==> src/rtl/fir_decim_buf.sv <==
// Decimating output buffer for the FIR filter path.
// Keeps every DECIM-th valid sample (first one after reset included) and
// queues it in a small first-word-fall-through FIFO for the downstream consumer.
// A kept sample that finds the buffer full is dropped and latches overflow.
module fir_decim_buf #(
  parameter int DW    = 16,
  parameter int DECIM = 4,
  parameter int DEPTH = 4
) (
  input  logic                       clk,
  input  logic                       rst,
  input  logic                       in_valid,
  input  logic [DW-1:0]              x_in,
  output logic [DW-1:0]              out_data,
  output logic                       out_valid,
  input  logic                       out_ready,
  output logic [$clog2(DEPTH+1)-1:0] count,
  output logic                       overflow
);

  localparam int PW = (DECIM > 1) ? $clog2(DECIM) : 1;
  localparam int AW = $clog2(DEPTH);
  localparam int CW = $clog2(DEPTH + 1);

  logic [PW-1:0] phase;
  logic [AW-1:0] wr_ptr;
  logic [AW-1:0] rd_ptr;
  logic [DW-1:0] mem [DEPTH];
  logic          keep;
  logic          full;
  logic          push;
  logic          pop;

  assign keep      = in_valid && (phase == '0);
  assign out_valid = (count != '0);
  assign full      = (count == CW'(DEPTH));
  assign pop       = out_valid && out_ready;
  // A pop on the same edge frees the slot, so a full buffer can still accept.
  assign push      = keep && (!full || pop);
  // Storage is not reset, so the head is masked to zero while the buffer is empty.
  assign out_data  = out_valid ? mem[rd_ptr] : '0;

  // Decimation phase: advances on every valid sample, stored or dropped.
  always_ff @(posedge clk or negedge rst) begin
    if (!rst) begin
      phase <= '0;
    end else if (in_valid) begin
      if (phase == PW'(DECIM - 1)) phase <= '0;
      else                         phase <= phase + PW'(1);
    end
  end

  // Sample storage; written only when a kept sample is accepted.
  always_ff @(posedge clk) begin
    if (push) mem[wr_ptr] <= x_in;
  end

  // Pointers wrap naturally since DEPTH is a power of two; occupancy tracks push/pop.
  always_ff @(posedge clk or negedge rst) begin
    if (!rst) begin
      wr_ptr <= '0;
      rd_ptr <= '0;
      count  <= '0;
    end else begin
      if (push) wr_ptr <= wr_ptr + AW'(1);
      if (pop)  rd_ptr <= rd_ptr + AW'(1);
      case ({push, pop})
        2'b10:   count <= count + CW'(1);
        2'b01:   count <= count - CW'(1);
        default: count <= count;
      endcase
    end
  end

  // Sticky overflow: a kept sample lost because the buffer stayed full.
  always_ff @(posedge clk or negedge rst) begin
    if (!rst)                     overflow <= 1'b0;
    else if (keep && full && !pop) overflow <= 1'b1;
  end

endmodule
==> config.mk <==
export PLATFORM = asap7
export DESIGN_NAME = fir_decim_buf
export DESIGN_NICKNAME = d
export VERILOG_FILES = /design/src/rtl/fir_decim_buf.sv
export SDC_FILE = /design/constraint.sdc
export NUM_CORES = 1
export LEC_CHECK = 0
export ABC_AREA = 1
export BUFFER_PORTS_ARGS = -buffer_cell BUFx2_ASAP7_75t_R
export CORE_MARGIN = 1.2
export CORE_UTILIZATION = 50
export CORNER = WC
export CTS_BUF_LIST = BUFx16f_ASAP7_75t_R
export DETAILED_ROUTE_END_ITERATION = 8
export HOLD_SLACK_MARGIN = 5.0
export PLACE_DENSITY = 0.76
export SLEW_MARGIN = 20
export SYNTH_ARGS = -nofsm -noshare
export SYNTH_HDL_FRONTEND = slang
export SYNTH_SLANG_ARGS = --single-unit
==> constraint.sdc <==
# times in ps, capacitances in fF
create_clock -name clk -period 500 [get_ports clk]
set_input_delay 100 -clock clk [delete_from_list [all_inputs] [get_ports clk]]
set_output_delay 100 -clock clk [all_outputs]
set_load 1 [all_outputs]
== After elaboration in Yosys (flattened, before gate mapping) ==
Memory sizes are Yosys's and may differ from the RTL's.
Index checks and enable logic that the tools add are counted.

* Register bits: 10
* Latch bits: 0
* Memory bits (writable): 64
* ROM bits: 0
* Input bits: 20
* Output and inout port bits: 21
* Logic and storage cells: 31
* Memories: 1

{| class="wikitable"
|+ Memory list
! memory !! words !! width !! rd ports !! clocked after memory_dff !! wr ports !! RTL line !! source
|-
| mem || 4 || 16 || 1 || 0 || 1 || 28 || <nowiki>logic [DW-1:0] mem [DEPTH];</nowiki>
|}

* Add/sub/neg operators: 5
* Multipliers: 0
* Div/mod/pow operators: 0
* Magnitude comparators: 0
* Eq/ne operators: 4
* Shift-type cells: 0
* Multiplexer cells: 5
* Bitwise gates (word level): 0
* Reductions and logical operators: 11

{| class="wikitable"
|+ Operators by type and width
! kind !! count
|-
| two-way mux 16 bit || 1
|-
| adder 2 x 1 -> 2 bit, second input constant || 3
|-
| one-hot mux 3 bit (2 select lines) || 1
|-
| logical AND 1 bit || 5
|-
| == test 2 bit, second input constant || 2
|-
| adder 3 x 1 -> 3 bit, second input constant || 1
|-
| == test 3 bit, second input constant || 1
|-
| nonzero test 3 bit || 1
|-
| subtractor 3 x 1 -> 3 bit, second input constant || 1
|-
| == test 2 x 1 -> 1 bit, second input constant || 1
|-
| zero test 1 bit || 2
|-
| zero test 2 bit || 1
|-
| two-way mux 1 bit || 2
|-
| two-way mux 2 bit || 1
|-
| nonzero test 2 bit || 1
|-
| logical OR 1 bit || 1
|}

== Longest topological paths before layout ==
Gate-level depths: netlist (run 1).

* Depth after elaboration: 6
* Mapped depth: 9
* Mapped depth without buffers: 7

== Worst setup path before layout (run 1) ==
OpenSTA, ideal clock, no wires.

* Path type: reg-to-output
* Start: reg count[1]
* End: out out_data[10]
* Data arrival time: 321.4 ps
* Required time: 400.0 ps
* Slack: 78.6 ps
* Stages on the path, launching flop included: 5
* Path buffers: 1
* Path through: DFFASRHQNx1 -> NAND2x1 -> NOR2x1 -> BUFx3 -> AOI21x1

* Cells in the longest elaborated chain, start to end: 2

{| class="wikitable"
|+ RTL lines
! item !! RTL line !! source
|-
| from (decl) || 17 || <nowiki>output logic [$clog2(DEPTH+1)-1:0] count,</nowiki>
|-
| from (signal assigned) || 68 || <nowiki>2'b10: count <= count + CW'(1);</nowiki>
|-
| from (signal assigned) || 69 || <nowiki>2'b01: count <= count - CW'(1);</nowiki>
|-
| from (signal assigned) || 70 || <nowiki>default: count <= count;</nowiki>
|-
| nonzero test 3 bit || 35 || <nowiki>assign out_valid = (count != '0);</nowiki>
|-
| two-way mux 16 bit || 41 || <nowiki>assign out_data = out_valid ? mem[rd_ptr] : '0;</nowiki>
|-
| to (decl) || 14 || <nowiki>output logic [DW-1:0] out_data,</nowiki>
|}

No other way between the ends.

== Worst setup path after layout (run 1) ==
* Start: reg rd_ptr[1]
* End: out out_data[0]

* Cells in the longest elaborated chain, start to end: 2

{| class="wikitable"
|+ RTL lines
! item !! RTL line !! source
|-
| from (decl) || 27 || <nowiki>logic [AW-1:0] rd_ptr;</nowiki>
|-
| from (signal assigned) || 66 || <nowiki>if (pop) rd_ptr <= rd_ptr + AW'(1);</nowiki>
|-
| memory (4 x 16 bit) || n/a ||
|-
| two-way mux 16 bit || 41 ||
|}

No other way between the ends.

==> flow_summary.yaml, run 1 <==
run_status:
  outcome: "complete, no violations"
setup_path:
  crit_fanout: 32
  timing.rr.start: "count[1]$_DFFE_PN0P_"
  critical_path_required_ps: 400
  worstRegToRegCells: 9
  crit_start: "rd_ptr[1]$_DFFE_PN0P_"
  worstPathArrival_ps: 392
  cp_common_cell: "AO21x1"
  crit_family: "compound AO/OA/AOI/OAI gates"
  critPathSlowestCell: "DFFASRHQNx1"
  reg2reg_slack_ps: 60
  cp-end-kind: "output port"
  r2r-end: "mem[0][8]$_DFFE_PP_"
  max_stage_delay_ps: 97
  path_cells: "BUFx3 -> AO21x1 -> AO21x1 -> AOI21x1 -> BUFx2"
  path_buf_inv: 2
  critical_path_class: "register to output port"
  cp-start-kind: "register"
synthesis:
  synth_most_common_cell: "OAI21x1"
  syn_area_um2: 52.1
  synth_top_cell_by_area: "DFFHQNx1"
  ys_ff_latch: 74
  synth.avg_cell_area_um2: 0.147
  yosysSeqAreaShare: 0.431
  yosysWarnings: 1
  yosys-top-cells-area: "DFFHQNx1 36%, OAI21x1 15%, AO21x1 11%"
  ys.flop_type: "DFFHQNx1"
  synthCells: 355
  async_reset_ff_frac: 0.135
  yosys-top-cells-count: "68 x OAI21x1, 64 x AO21x1, 64 x DFFHQNx1, 64 x NAND2x1, 17 x AOI21x1"
  synth.distinct_cells: 27
  post-synth-top-area-fraction: 0.358
floorplanning:
  num_io_pins: 41
  initial_core_util: 0.513
  rows: 37
  die_h_um: 12.6
  fp.dieArea_um2: 159
  core_um2: 101
  die_w_um: 12.6
power:
  seq_power_share: 0.406
  max-vdd-ir-drop_v: 0.00581
  power.leakage_uw: 0.640
  comb_power_share: 0.401
  pwr-share-clk: 0.193
  pwr_density_cell_nw_per_um2: 13800
  p_int_uw: 535
  power_uw: 803
  p_sw_uw: 268
  swShare: 0.333
drt:
  wl_um: 835
  m2Wirelength_um: 334
  drc: 0
  avgViaCountPerCell: 6.47
  routedWlPerCell_um: 1.74
  drtIter0Drc: 49
  route.m4.wl_um: 49
  wl_m3_um: 418
  highest_layer: "M5"
  ant_nets: 0
  num_vias: 3112
  dr.pass1.iters: 4
cts:
  holdBufCountCts: 0
  cts_max_level: 3
  clk_path_buf_depth: 2
  clk_pin_slew_worst_paths_ps: 15
  cts-root-buf: "BUFx16f"
  cts_inserted_buffers: 9
  cts.sinks: 74
  cts_tree: "built"
  clock_latency_ps: 65
sta:
  fmax_mhz: 2030
  finClkSkew_ps: 4.47
  setup_viol: 0
  worstMarginPinSlew_ps: 144
  setup_tns_ps: 0
  final_hold_viol_count: 0
  rsz0062_at_grt: "no"
  max_slew_margin: 0.549
  drv_slew: 0
  min_period_over_period: 0.985
  period_needed_ps: 492
  layout_setup_ws_ps: 7.66
grt:
  grt_overflow: 0
  grt_start_max_net_pins: 33
  gr-usage-all-layers: 0.0671
  grt_pass1_vias: 3056
  grt_pass1_wl_um: 1390
placed_design:
  postPlaceCellArea_um2: 54.9
  dp.final_hpwl_um: 576
  portBuffers: 40
  dp_slack_ps: 59.7
  gp_congestion: 0.513
final_layout:
  drive_above_1_share: 0.231
  area_growth_pct: 12.0
  nets: 423
  diodes: 0
  stdcell_area_um2: 58.3
  final_core_util: 0.575
hold_path:
  hold_path_class: "input pin to asynchronous set/reset pin"
run:
  maxCapViolCount: 0
[repair_timing]
item / CTS / global route
setup buffers: 2 / 0
endpoints found under the setup margin: 11 / 15
resized for setup: 0 / 1
[stage by stage]
stage	hold slack [ps]	cells
after global routing	36.8	481
after detailed placement	75.4	464
after global placement	74.3	464
after floorplan	71.8	364
final	38.5	481
after CTS	38.3	481
[logic make-up after synthesis]
| logic type | after synthesis | share of synthesized area |
|---|---|---|
| AO/OA/AOI/OAI | 149 | 0.298 |
| flip-flops | 74 | 0.431 |
| buffers and inverters | 36 | 0.0829 |
| AND/OR/NAND/NOR | 87 | 0.162 |
| XOR/XNOR | 8 | 0.0246 |
| other | 1 | 0.000840 |
[routing by layer]
metal  vias up  GRT usage
M1        1270          -
M2        1711      0.146
M3          98      0.133
M4          33     0.0182
M5           0     0.0309
M6           0          0
M7           -          0
[power by group through the flow]
stage	combinational, uW	clock (uW)	sequential (uW)
after CTS	327	156	326
after floorplan	265	0	326
after global placement	318	0	330
final	322	155	326
after detailed placement	321	0	332
after global routing	342	161	331
[layout make-up]
type / count / area [um2]
fillers: 514 / 43.1
multi-input cells: 244 / 25.3
flip-flops and latches: 74 / 22.5
repair buffers: 52 / 4.10
clock buffers: 9 / 2.89
well taps: 74 / 2.16
inverters: 12 / 0.656
tie cells: 10 / 0.437
clock inverters: 6 / 0.350
[state kept, by name (all words and copies together), names as in the netlist]
signal,cells
count,3
mem,64
overflow,1
phase,2
rd_ptr,2
wr_ptr,2
[worst max-delay path by stage]
stage / slack [ps] / to / cells after the start
global route: 0.1 / out_data[15] / 5
floorplan: 79 / out_data[10] / 4
CTS: 12 / out_data[15] / 5
finish: 8 / out_data[0] / 5
global placement: 66 / out_data[6] / 5
detailed placement: 60 / out_data[6] / 5
[cells in the final DEF (no fill, tap or decap), types with 2 or more instances in the layout]
cell,instances
NAND2x1,64
XOR2x2,7
NAND2x2,6
NOR2x1,7
AND3x2,2
INVx3,2
DFFASRHQNx1,10
BUFx6f,4
AO21x1,64
AOI21x1,17
BUFx2,47
DFFHQNx1,64
INVx1,8
BUFx16f,9
TIEHIx1,10
OAI21x1,68
AND2x4,3
INVx2,7
Note: power is estimated with default switching activity, not from simulation.
==> run 2, diff against run 1 <==
--- a/config.mk
+++ b/config.mk
@@ -8,5 +8,5 @@
 export ABC_AREA = 1
 export BUFFER_PORTS_ARGS = -buffer_cell BUFx2_ASAP7_75t_R
-export CORE_MARGIN = 1.2
+export CORE_MARGIN = 1
 export CORE_UTILIZATION = 50
 export CORNER = WC
==> constraint.sdc (replaced) <==
# times in ps, capacitances in fF
create_clock -name clk -period 500 [get_ports clk]
set_input_delay 50 -clock clk [delete_from_list [all_inputs] [get_ports clk]]
set_output_delay 50 -clock clk [all_outputs]
set_load 1 [all_outputs]
==> flow_summary.yaml, run 2 (synthesis results as in run 1) <==
run_status:
  outcome: "complete, no violations"
drt:
  num_vias: 3110
  wl_um: 808
  ant_nets: 0
  dr.pass1.iters: 4
  avgViaCountPerCell: 6.49
  routedWlPerCell_um: 1.69
  drtIter0Drc: 52
  drc: 0
setup_path:
  timing.rr.start: "count[0]$_DFFE_PN0P_"
  critPathSlowestCell: "DFFASRHQNx1"
  critical_path_class: "register to output port"
  cp_num_cells: 5
  path_buf_inv: 2
  cp-end-kind: "output port"
  path_cells: "BUFx2 -> AO21x1 -> AO21x1 -> AOI21x1 -> BUFx2"
  max_stage_delay_ps: 96
  worstPathArrival_ps: 409
  reg2reg_slack_ps: 67
  cp-endpoint: "out_data[5]"
  crit_fanout: 32
  worstRegToRegCells: 8
  r2r-end: "mem[2][11]$_DFFE_PP_"
  crit_start: "rd_ptr[1]$_DFFE_PN0P_"
  cp-start-kind: "register"
  crit_family: "buffers and inverters"
  critical_path_required_ps: 450
power:
  pwr_density_cell_nw_per_um2: 14200
  seq_power_share: 0.392
  pwr-share-clk: 0.229
  power.leakage_uw: 0.647
  p_int_uw: 563
  swShare: 0.323
  comb_power_share: 0.378
  p_sw_uw: 269
  max-vdd-ir-drop_v: 0.00606
floorplanning:
  rows: 37
  die_w_um: 12.2
  core_um2: 101
  fp.dieArea_um2: 149
  die_h_um: 12.2
  initial_core_util: 0.513
  num_io_pins: 41
grt:
  grt_util_m4: 0.0259
  grt_pass1_wl_um: 1360
  grtUsagem3: 0.140
  grt_overflow: 0
  grtUsagem2: 0.156
  grt.busiest_layer: "M2"
  grt_pass1_vias: 3058
  gr-usage-all-layers: 0.0706
  grt_start_max_net_pins: 34
sta:
  worstMarginPinSlew_ps: 199
  finClkSkew_ps: 6.08
  rsz0062_at_grt: "no"
  setup_viol: 0
  fmax_mhz: 2180
  min_period_over_period: 0.918
  period_needed_ps: 459
  final_hold_viol_count: 0
  layout_setup_ws_ps: 40.9
  drv_slew: 0
  max_slew_margin: 0.379
  setup_tns_ps: 0
placed_design:
  gp_congestion: 0.511
  dp.final_hpwl_um: 554
  portBuffers: 40
  postPlaceCellArea_um2: 54.5
  dp_slack_ps: 71.0
  placed_cells: 462
final_layout:
  diodes: 0
  nets: 420
  area_growth_pct: 12.8
  stdcell_area_um2: 58.7
  final_common_cell: "OAI21x1"
  final_cell_mix: "68 x OAI21x1, 64 x NAND2x1, 64 x AO21x1, 64 x DFFHQNx1, 45 x BUFx2"
  largestRegisters: "mem x64, count x3"
  num-fill-cells: 541
  final_core_util: 0.579
  largest_reg_flops: 64
  fin_cells: 479
  regMostFlops: "mem"
  drive_above_1_share: 0.227
cts:
  clk_path_buf_depth: 2
  cts_max_level: 3
  clk_pin_slew_worst_paths_ps: 16
  cts.sinks: 74
  cts-root-buf: "BUFx16f"
  cts_inserted_buffers: 9
  cts_tree: "built"
  cts_resized: 0
  clock_latency_ps: 66
run:
  maxCapViolCount: 0
hold_path:
  hold_path_class: "input pin to asynchronous set/reset pin"
-- run 2: cell types whose count changed in the layout (fill, tap and decap cells not counted) --
| cell | delta |
|---|---|
| INVx2 | -3 |
| INVx5 | +1 |
| BUFx6f | -4 |
| BUFx2 | -2 |
| BUFx16f | +3 |
| BUFx3 | +3 |
-- run 2: what timing repair did --
item / 4_1_cts / 5_1_grt
setup endpoints to repair: 0 / 0
hold buffers: 1 / 0
setup buffers: 0 / 0
endpoints found under the hold margin: 10 / 0
-- run 2: worst min-delay path by stage --
stage / start / endpoint / depth (start not counted)
after floorplan: rst / count[0]$_DFFE_PN0P_ / 0
after global placement: rst / phase[1]$_DFFE_PN0P_ / 1
after detailed placement: rst / phase[1]$_DFFE_PN0P_ / 1
after CTS: rst / phase[1]$_DFFE_PN0P_ / 2
after global routing: rst / phase[1]$_DFFE_PN0P_ / 2
final: rst / phase[1]$_DFFE_PN0P_ / 2
-- run 2: worst register-to-register path, stage by stage, from the launching register on --
cell and delay, ps:
DFFASRHQNx1 116, AND2x4 51, NAND2x2 22, NAND2x2 29, INVx3 16, AND3x2 42
BUFx2 77, NAND2x1 36, OAI21x1 17
-- run 2: through the flow --
| stage | total power [uW] | hold slack [ps] |
|---|---|---|
| 2_1_floorplan | 591 | 21.8 |
| 3_3_place_gp | 644 | 57.7 |
| 3_5_place_dp | 649 | 58.0 |
| 4_1_cts | 839 | 7.32 |
| 5_1_grt | 864 | 9.40 |
| 6_report | 832 | 8.48 |
-- run 2: layout make-up --
class / count / area, um2 / area share
clock buffers: 12 / 3.85 / 0.0656
tie cells: 10 / 0.437 / 0.00745
multi-input cells: 244 / 25.3 / 0.430
inverters: 12 / 0.642 / 0.0109
repair buffers: 49 / 3.63 / 0.0618
clock inverters: 4 / 0.292 / 0.00497
flip-flops and latches: 74 / 22.5 / 0.382
well taps: 74 / 2.16 / 0.0368
-- run 2: routing by layer --
metal	routed length (um)	vias to the layer above
M4	70	29
M6	0	0
M1	-	1265
M2	323	1697
M7	0	-
M3	385	119
M5	28	0
-- run 2: power groups by stage --
stage          logic (uW)  clock network, uW  registers, uW
2_1_floorplan         265                  0            326
3_3_place_gp          315                  0            329
3_5_place_dp          318                  0            331
4_1_cts               320                192            327
5_1_grt               335                197            332
6_report              315                191            326
